$ cat src/rtl/instruction_dispatcher.sv
// Queues 24-bit instructions, issues them one at a time to a fixed-latency processor
// and holds each captured result until accepted. Optional opcode check: ILLEGAL_OP_CHECK_EN.
module instruction_dispatcher #(
  parameter int DEPTH   = 4,
  parameter int LATENCY = 2
) (
  input  logic        clk,
  input  logic        reset,
  input  logic        in_valid,
  output logic        in_ready,
  input  logic [23:0] in_instr,
  output logic [7:0]  opcode,
  output logic [7:0]  operand1,
  output logic [7:0]  operand2,
  input  logic [7:0]  proc_result,
  input  logic [7:0]  proc_flags,
  output logic        out_valid,
  input  logic        out_ready,
  output logic [7:0]  out_result,
  output logic [7:0]  out_flags,
  output logic        err
);

  localparam int AW = $clog2(DEPTH);
  localparam int CW = AW + 1;

  typedef enum logic [1:0] {IDLE, ISSUE, WAIT, HOLD} state_t;

  logic [23:0]   mem [DEPTH];
  logic [AW-1:0] wr_ptr;
  logic [AW-1:0] rd_ptr;
  logic [CW-1:0] count;
  logic [2:0]    wait_cnt;
  state_t        state;
  logic          push;
  logic          pop;
  logic [23:0]   head;
  logic          illegal_head;

  // Ready depends only on registered occupancy, so a full queue refuses even when a pop is due.
  assign in_ready = (count < CW'(DEPTH));
  assign push     = in_valid && in_ready;
  assign pop      = (state == ISSUE);
  assign head     = mem[rd_ptr];

`ifdef ILLEGAL_OP_CHECK_EN
  assign illegal_head = (head[23:16] >= 8'h10);
`else
  assign illegal_head = 1'b0;
`endif

  // NOTE: storage carries no reset; occupancy is tracked by count, so stale entries are never read.
  always_ff @(posedge clk) begin
    if (push) mem[wr_ptr] <= in_instr;
  end

  // NOTE: all sequential state uses non-blocking assignments so every register sees pre-edge values.
  always_ff @(posedge clk or negedge reset) begin
    if (!reset) begin
      wr_ptr <= '0;
      rd_ptr <= '0;
      count  <= '0;
    end else begin
      if (push) wr_ptr <= wr_ptr + AW'(1);
      if (pop)  rd_ptr <= rd_ptr + AW'(1);
      unique case ({push, pop})
        2'b10:   count <= count + CW'(1);
        2'b01:   count <= count - CW'(1);
        default: count <= count;
      endcase
    end
  end

  always_ff @(posedge clk or negedge reset) begin
    if (!reset) begin
      state      <= IDLE;
      wait_cnt   <= '0;
      opcode     <= 8'h00;
      operand1   <= 8'h00;
      operand2   <= 8'h00;
      out_valid  <= 1'b0;
      out_result <= 8'h00;
      out_flags  <= 8'h00;
    end else begin
      unique case (state)
        IDLE: begin
          if (count != '0) state <= ISSUE;
        end
        ISSUE: begin
          if (illegal_head) begin
            // Dropped entry: carry on with whatever remains after this pop.
            state <= ((count > CW'(1)) || push) ? ISSUE : IDLE;
          end else begin
            opcode   <= head[23:16];
            operand1 <= head[15:8];
            operand2 <= head[7:0];
            wait_cnt <= 3'(LATENCY);
            state    <= WAIT;
          end
        end
        WAIT: begin
          if (wait_cnt == '0) begin
            out_result <= proc_result;
            out_flags  <= proc_flags;
            out_valid  <= 1'b1;
            state      <= HOLD;
          end else begin
            wait_cnt <= wait_cnt - 3'd1;
          end
        end
        HOLD: begin
          if (out_ready) begin
            out_valid <= 1'b0;
            state     <= (count != '0) ? ISSUE : IDLE;
          end
        end
        default: state <= IDLE;
      endcase
    end
  end

`ifdef ILLEGAL_OP_CHECK_EN
  always_ff @(posedge clk or negedge reset) begin
    if (!reset) err <= 1'b0;
    else        err <= pop && illegal_head;
  end
`else
  assign err = 1'b0;
`endif

endmodule

$ cat config.mk
export PLATFORM = ihp-sg13g2
export DESIGN_NAME = instruction_dispatcher
export DESIGN_NICKNAME = d
export VERILOG_FILES = /design/src/rtl/instruction_dispatcher.sv
export SDC_FILE = /design/constraint.sdc
export NUM_CORES = 1
export LEC_CHECK = 0
export ABC_AREA = 1
export ABC_CLOCK_PERIOD_IN_PS = 1100
export BUFFER_PORTS_ARGS = -buffer_cell sg13g2_buf_2
export CORE_UTILIZATION = 58
export CTS_CLUSTER_DIAMETER = 60
export DETAILED_ROUTE_END_ITERATION = 6
export PLACE_DENSITY = 0.82
export REMOVE_ABC_BUFFERS = 1
export SLEW_MARGIN = 25
export SYNTH_ARGS = -nofsm -noshare
export SYNTH_HDL_FRONTEND = slang
export SYNTH_SLANG_ARGS = --single-unit
$ cat constraint.sdc
create_clock -name clk -period 1.1 [get_ports clk]
set_clock_uncertainty 0.1 [all_clocks]
set_input_delay 0.275 -clock clk [delete_from_list [all_inputs] [get_ports clk]]
set_output_delay 0.275 -clock clk [all_outputs]
set_load 0.02 [all_outputs]
==> results.md, run 1 <==
- Status: finished, violations left
- Failing checks: fanout limit
- Nets@finish: ~1000
- Num CTS Buffers: 49
- Metal3 Wirelength: 9.87 mm
- First-pass GRT wire length: 36.9 mm
- Antenna violations before repair: 0
- Clk sink count: roughly 150
- Via density per instance: 5.53
- Initial Util: 59.3%
- WHS: 29.7 ps
- DRC: 0
- DIE WIDTH: ~180 microns
- H-tree levels: 5
- ANT nets after route: 0
- HPWL after DPL: between 15 and 20 mm
- Post-Syn Area: between 10000 and 15000 sq um
- Average wire per standard cell: between 20 and 25 microns
- RD Place Congestion: roughly 0.54
- Metal2 WL: between 10 and 15 mm
- Peak VDD IR: 19100 uV
- Final Cycle Share: ~97%
- Placed Cells: 931
- # fillers: between 700 and 800
- Synth cell types: 22
- Final Util: just under 80%
- Startpoint Class: flip-flop
- Reg-to-reg startpoint: rd_ptr[1]
- GR Overflow Total: 0
- Final min period: 1070 ps
- Most used flip-flop cell after synthesis: dfrbpq_1
- CTS tree: done
- Core Region: 21000 sq um
- Final setup vio count: 0
- Vias: approximately 5600
- Root buf cell: buf_8
- DR pass1 iterations: 5
- IO buf count: 85
- Measured slew at the worst slew-check pin: roughly 230 ps
- Share of layout cells above drive strength 1: between 20% and 30%
- Worst Path Max Fanout: 7
- CTS Buffer Depth: 3
- Largest net degree at the start of global routing: 17
- R2R setup slack: 30 ps
- Setup tns final: 0 ps
- Worst hold path class: in -> reg
- Hold path depth: 2
- Vias in the first global route: between 5000 and 6000
- Worst Setup End Kind: flip-flop
- Die ar.: 32900 sq um
- Leakage: around 0.45 uW
- Relative slew slack: between 90% and 100%
- YS warnings: 1
- FF+latch count, synth: around 150
- Global Route Usage Sum: 9.66%
- Reg2Reg Depth: 7
- CP Data Required Time: 1230 ps
- RSZ-0062 raised after global routing: yes
- Aggregate routed wire length: 23.4 mm
- Design Area, Final: between 15000 and 20000 sq um
- Mean Syn Cell Area: around 18 sq um
- Hold path startpoint: proc_result[7]
- Detailed Route Iter0 Violations: 310
- FF-to-FF End: opcode[7]
- Worst-path clk slew: ~30 ps
- Post-Layout Cell Count: 1012
- Synth area leaders: dfrbpq_1, o21ai_1, nand2_1, inv_1, buf_16
- Cells after synthesis: 707
- Max-fanout violation count: 1
- Max-cap violations: 0
- Worst Hold End: out_result[7]
- Register area share after synthesis: around three fifths
- Max Fclk: ~930 MHz
- Yosys top cell area share: just under 60%
- Top sig layer: Metal5
- I/O Pins: between 80 and 90
- Hold Fails Final Rpt: 0
- Chip height: 181 microns
- Crit path DAT: between 1000 and 1500 ps
- Ant. Diodes: 0
- Tap Cells: 0
- DP Area: ~14000 sq um
- Layout area overhead: 30.9%
- Pwr Density: 1510 nW/um^2
- Critical path type: reg -> reg
- Later-pin clock latency in the skew report: 370 ps
- Metal4 WL post-DR: 733 microns
- Most common cell after layout, fill and taps aside: o21ai_1
- Largest area contributor in the netlist: dfrbpq_1
- Number of placement rows: 38
- Final Max Slew Viols: 0
- Most frequent cells in the layout: o21ai_1, dfrbpq_1, nand2_1, tiehi, buf_2
synth_stat cells (2+ instances only):
library cell,instances
buf_4,21
dfrbpq_1,149
a21oi_1,26
mux2_1,17
buf_1,8
buf_2,9
nand2_1,131
inv_1,80
o21ai_1,198
nor2_1,29
buf_16,9
nand3_1,10
nand2_2,3
xnor2_1,5
inv_4,4
xor2_1,2
final cells by class:
| class | instances | area [sq um] | share of cell area [%] |
|---|---|---|---|
| Clock buffer | 49 | 1500 | 9.24 |
| Clock inverter | 11 | 59.9 | 0.368 |
| Inverter | 84 | 479 | 2.94 |
| Multi-Input combinational cell | 424 | 3780 | 23.2 |
| Sequential cell | 149 | 7310 | 44.9 |
| Tie cell | 97 | 704 | 4.33 |
| Timing Repair Buffer | 198 | 2440 | 15.0 |
worst max-delay path, cell delays in order (launching register included):
cell,delay (ps)
dfrbpq_1,190
inv_1,70
buf_4,130
buf_8,90
o21ai_1,60
o21ai_1,150
nand2_1,100
o21ai_1,50
kinds of logic after synthesis:
| family | count (synthesis) | share of synthesized area, % |
|---|---|---|
| other cells | 2 | 0.117 |
| simple gates | 176 | 10.6 |
| compound gates | 224 | 16.4 |
| mux | 17 | 2.48 |
| flops | 149 | 58.7 |
| xor+xnor | 7 | 0.818 |
| buf+inv | 132 | 10.9 |
metal layers:
layer   up-vias  GRT usage (%)
Metal1     2927              -
Metal2     2528           25.1
Metal3      135           14.7
Metal4        2         0.0410
Metal5        -              0
timing repair:
item	in CTS	in global routing
hold buffers	15	0
endpoints found under the setup margin	5	62
setup buffers	0	6
pin swaps	0	5
endpoints found under the hold margin	15	0
resized for setup	3	30
report_power, final:
part / total (uW) / internal (uW) / switching, uW
registers: 11700 / 10800 / 907
clock network: 6260 / 4340 / 1920
logic: 6560 / 2990 / 3570
total: 24500 / 18100 / 6400
worst max-delay path by stage:
stage,from,end,cells after the start,slack (ps)
after CTS,count[2],in_ready,2,0.3
after global placement,in_valid,mem[1][22],7,-6
after detailed placement,in_valid,mem[0][16],7,-40
after global routing,rd_ptr[1],operand1[1],7,-60
final,rd_ptr[1],opcode[7],7,30
after floorplan,state[0],count[1],4,-1090
sequential cells by signal (all words and copies together) (netlist names):
register,cells
out_flags,8
operand2,8
mem,96
rd_ptr,2
out_valid,1
operand1,8
count,3
state,2
wr_ptr,2
opcode,8
wait_cnt,3
out_result,8
through the flow:
step / worst slack [ps] / power, uW
3_5_place_dp: -43.7 / 17700
3_3_place_gp: -6.36 / 17500
4_1_cts: 0.326 / 24200
2_1_floorplan: -1090 / 15000
6_report: 28.3 / 24500
5_1_grt: -57.9 / 25700
(Power assumes the default switching activity.)
==> inputs of run 2 (changes only) <==
ABC_CLOCK_PERIOD_IN_PS = 1300   (was 1100)
CORE_UTILIZATION = 60   (was 58)
PLACE_DENSITY = 0.85   (was 0.82)
clock period = 1.3 ns   (was 1.1 ns; I/O delays follow)
==> run 2 against run 1 <==
Compared with the run above: the run still ends with fanout limit unresolved; register-to-register slack improved by 50 ps; global-route usage increased by 0.37 points; clock power decreased by 15%; clock-buffer cell count unchanged; cell count decreased by 3.3%; sequential power decreased by 15%; worst hold slack improved by 29 ps; via count increased by 2.8%; worst setup slack improved by 48 ps; routed wire length increased by 1.4%.
==> results.md, run 2 (synthesis results as in run 1) <==
- Status: finished, violations left
- Failing checks: fanout limit
- Pint: ~15000 uW
- DRC: 0
- Share of layout cells above drive strength 1: 18.5%
- IO buf count: 85
- Aggregate routed wire length: roughly 24 mm
- First-pass GRT wire length: roughly 37 mm
- CTS tree: done
- Largest net degree at the start of global routing: 17
- H-tree levels: 5
- Pwr Density: between 1000 and 1500 nW/um^2
- Num CTS Buffers: 49
- Hold path startpoint: proc_result[3]
- Hold Fails Final Rpt: 0
- Setup tns final: 0 ps
- Worst Path Buf+Inv: 4
- Net Sw Power: 5440 uW
- Peak VDD IR: around 18000 uV
- Startpoint Class: flip-flop
- Clk sink count: about 150
- Most frequent cells in the layout: o21ai_1, dfrbpq_1, nand2_1, buf_2, tiehi
- I/O Pins: 87
- Antenna violations before repair: 0
- Final Cycle Share: between 90% and 100%
- Ant. Diodes: 0
- DIE WIDTH: 179 microns
- Crit path max-delay family: buffers and inverters
- Final setup vio count: 0
- Measured slew at the worst slew-check pin: 284 ps
- Later-pin clock latency in the skew report: 370 ps
- Tot Pwr: ~20000 uW
- Final Util: roughly three quarters
- Final Max Slew Viols: 0
- RD Place Congestion: 0.486
- Most common cell after layout, fill and taps aside: o21ai_1
- GR Overflow Total: 0
- Max-cap violations: 0
- Critical path type: reg -> reg
- Average wire per standard cell: approximately 24 microns
- Root buf cell: buf_8
- Relative slew slack: 88.7%
- Max-fanout violation count: 1
- Max reg flops: 96
- CP Data Required Time: about 1400 ps
- ANT nets after route: 0
- Net Sw Frac: 26.9%
- Chip height: between 150 and 200 microns
- CP max stage cell: dfrbpq_1
- Detailed Route Iter0 Violations: about 310
- Layout area overhead: 23.5%
- Reg2Reg Depth: 7
- Power share of the combinational group: around a quarter
- # fillers: around 780
- Vias: 5748
- Worst Setup End Kind: flip-flop
- Multi-input gate area: roughly 3800 sq um
- Max Fclk: between 800 and 900 MHz
- Clk network pwr share: around a quarter
- Die ar.: ~32000 sq um
- Leakage: between 0.4 and 0.5 uW
- Nets@finish: about 1000
- CTS Buffer Depth: 3
- R2R setup slack: approximately 76 ps
- Global Route Usage Sum: 10.0%
- Worst Hold End: out_result[3]
- Core Region: between 20000 and 25000 sq um
- Final min period: ~1200 ps
- Hold Buf Count CTS: 0
- Hold path depth: 2
- Vias in the first global route: between 5000 and 6000
- HPWL after DPL: approximately 15 mm
- Number of placement rows: 37
- Crit path DAT: between 1000 and 1500 ps
- Critical Path, Cell by Cell: inv_4 -> nand2_2 -> inv_4 -> nand3_1 -> buf_2 -> buf_2 -> o21ai_1
- Via density per instance: just under 6
- RSZ-0062 raised after global routing: yes
- Placed Cells: 917
- Most flop-heavy register: mem
- Worst Path Max Fanout: 8
- Reg-to-reg startpoint: count[2]
- Post-Layout Cell Count: around 980
- Largest stage delay, worst path: between 200 and 250 ps
- Worst hold path class: in -> reg
- Worst-path clk slew: roughly 30 ps
- Tap Cells: 0
- DR pass1 iterations: 4
- FF-to-FF End: mem[2][22]
- Flop pwr share: slightly below 50%
- Seq. cell area: 7300 sq um
- Initial Util: ~62%
- Worst Setup SP: count[2]
run 2: cell types whose count changed in the layout (fill, tap and decap cells not counted), sizes merged:
cell	delta
dlygate4sd3	-15
buf	-18
run 2: worst max-delay path by stage:
stage                     slack, ps    endpoint  cells past startpoint
after floorplan                -890    count[1]                      4
after global placement           30   mem[2][8]                      7
after detailed placement        -10  mem[2][11]                      7
after CTS                         9   opcode[5]                      6
after global routing            -20  mem[2][15]                      7
final                            80  mem[2][22]                      7
run 2: per-layer routing:
layer / track usage, % / up-vias / wire, microns
Metal1: - / 2852 / -
Metal2: 26.1 / 2672 / 12300
Metal3: 15.1 / 224 / 10200
Metal4: 0.141 / 0 / 1310
Metal5: 0 / - / 0
run 2: cell type report:
cell class	count	area share (%)
Timing Repair Buffer	165	10.0
Sequential cell	149	47.6
Clock inverter	11	0.390
Tie cell	97	4.59
Multi-Input combinational cell	424	24.5
Clock buffer	49	9.80
Inverter	84	3.12
run 2: stage by stage:
stage,worst slack [ps],hold WS (ps),instance area (sq um)
after floorplan,-886,146,12200
after global placement,34.7,158,13800
after detailed placement,-11.7,168,13800
after CTS,9.50,47.3,15300
after global routing,-16.1,26.8,15300
final,76.4,59.2,15300
run 2: power by group through the flow:
stage,Sequential (uW),Clock (uW),Combinational [uW]
4_1_cts,9880,5330,4950
5_1_grt,10000,5550,5550
6_report,9890,5310,4990
2_1_floorplan,10100,0,2670
3_3_place_gp,9820,0,4550
3_5_place_dp,9880,0,4740
run 2: repair_timing:
item / in CTS / in global routing
gates resized for setup: 0 / 3
endpoints found under the setup margin: 0 / 25
setup buffers: 0 / 2
==> inputs of run 3 (changes only) <==
ABC_CLOCK_PERIOD_IN_PS = 1500   (was 1300)
BUFFER_PORTS_ARGS = not set   (was -buffer_cell sg13g2_buf_2)
DONT_BUFFER_PORTS = 1   (was not set)
PLACE_DENSITY = 0.8   (was 0.85)
clock period = 1.5 ns   (was 1.3 ns; I/O delays follow)
==> run 3 against run 2 <==
Compared with the run above: the run still ends with fanout limit unresolved; non-clock buffer count shrank 99; cell count down 10%; register-to-register slack improved by 150 ps; die area unchanged; utilization fell by 5.0 points; cell area shrank 6.6%; worst setup slack improved by 150 ps; combinational power fell by 34%; critical path depth rose by 1; sequential share of layout area rose by 3.3 points.
==> results.md, run 3 (synthesis results as in run 1) <==
- Crit path DAT: around 1400 ps
- Pint: 12300 uW
- IO buf count: 0
- Final Max Slew Viols: 0
- Final setup vio count: 0
- Core Region: around 20000 sq um
- Most common cell after layout, fill and taps aside: o21ai_1
- Tap Cells: 0
- Share of layout cells above drive strength 1: under 10%
- Average wire per standard cell: between 20 and 25 microns
- Most flop-heavy register: mem
- Max Fclk: 786 MHz
- Metal3 Wirelength: around 9.3 mm
- Post-Layout Cell Count: just under 900
- Worst Path Max Fanout: 8
- HPWL after DPL: between 15 and 20 mm
- Ant. Diodes: 0
- RSZ-0062 raised after global routing: no
- Final min period: 1270 ps
- Flop pwr share: a little over half
- Clk sink count: ~150
- Initial Util: 61.9%
- Status: finished, violations left
- Number of placement rows: 37
- H-tree levels: 5
- Leakage: around 0.47 uW
- Metal4 WL post-DR: around 660 microns
- I/O Pins: between 80 and 90
- Global Route Usage Sum: under 10%
- Detailed Route Iter0 Violations: roughly 350
- Measured slew at the worst slew-check pin: 210 ps
- Setup tns final: 0 ps
- Vias: 5127
- Power share of the combinational group: around a fifth
- Placed Cells: ~820
- Layout area overhead: 15.4%
- Die ar.: ~32000 sq um
- Most frequent cells in the layout: o21ai_1, dfrbpq_1, nand2_1, tiehi, inv_1
- Antenna violations before repair: 0
- GR Overflow Total: 0
- Peak VDD IR: 17400 uV
- Worst Setup End Kind: flip-flop
- DRC: 0
- Largest net degree at the start of global routing: 54
- Vias in the first global route: 5156
- Startpoint Class: flip-flop
- Later-pin clock latency in the skew report: about 370 ps
- Postcts setup bufs: 0
- Worst Setup SP: rd_ptr[0]
- First-pass GRT wire length: 33.7 mm
- Tot Pwr: roughly 17000 uW
- Max reg flops: 96
- Net Sw Power: 4390 uW
- Max-fanout violation count: 1
- Metal2 WL: 11.3 mm
- Worst-path clk slew: 20 ps
- Final Util: between 70% and 80%
- Relative slew slack: just over 90%
- # fillers: approximately 840
- RD Place Congestion: between 0.4 and 0.5
- Net Sw Frac: a little over a quarter
- DR pass1 iterations: 4
- Root buf cell: buf_8
- DIE WIDTH: around 180 microns
- Failing checks: fanout limit
- CTS Buffer Depth: 3
- Hold Fails Final Rpt: 0
- Worst hold path class: in -> async
- ANT nets after route: 0
- Clk network pwr share: between 20% and 30%
- CTS tree: done
- Design Area, Final: around 14000 sq um
- Num CTS Buffers: 49
- Chip height: ~180 microns
- Aggregate routed wire length: roughly 21 mm
- DP Area: around 13000 sq um
- CP Data Required Time: ~1600 ps
- Via density per instance: 5.83
- Nets@finish: just over 900
- Pwr Density: 1170 nW/um^2
- Reg-to-reg startpoint: rd_ptr[0]
- Critical path type: reg -> reg
- Final Cycle Share: around 85%
- Max-cap violations: 0
[run 3: final cells by class]
type,instances,area (sq um),area share (%)
Timing Repair Buffer,66,535,3.73
Clock inverter,11,59.9,0.418
Sequential cell,149,7300,50.9
Tie cell,97,704,4.91
Inverter,84,479,3.34
Clock buffer,49,1500,10.5
Multi-Input combinational cell,424,3760,26.2
[run 3: worst paths after layout]
path                                      end  slack (ps)  cells after the start
min in group clk                out_result[6]          40                      1
max in group asynchronous           rd_ptr[1]        1250                      0
worst min-delay path                opcode[3]          10                      0
worst max register to register    operand2[7]         230                      8
worst max-delay path              operand2[7]         230                      8
worst min register to register     mem[2][16]         190                      2
[run 3: timing repair]
action,4_1_cts,5_1_grt
gates resized for setup,0,0
endpoints found under the setup margin,0,0
hold buffers,0,2
endpoints found under the hold margin,0,2
[run 3: worst max-delay path, stage by stage, from the launching register on]
cell and delay, ps:
dfrbpq_1 290, inv_4 100, buf_2 120, buf_1 140
a21oi_1 90, o21ai_1 70, o21ai_1 70, nand2_1 100
o21ai_1 50
[run 3: power by group through the flow]
stage / logic (uW) / registers (uW) / clock network (uW)
after detailed placement: 3190 / 8990 / 0
after global placement: 3010 / 8920 / 0
final: 3280 / 8940 / 4520
after floorplan: 2310 / 8710 / 0
after global routing: 3730 / 9100 / 4750
after CTS: 3260 / 8970 / 4560
[run 3: stage by stage]
stage	hold WS (ps)	setup slack [ps]
floorplan	146	-686
global placement	156	209
detailed placement	182	179
CTS	3.25	233
global route	0.954	89.7
finish	12.3	227
[run 3: metal layers]
metal | up-vias | track usage, % | part of all wire [%]
Metal2 | 2338 | 23.4 | 53
Metal5 | - | 0 | 0.023
Metal1 | 2653 | - | -
Metal4 | 2 | 0.169 | 3.1
Metal3 | 134 | 14.1 | 44
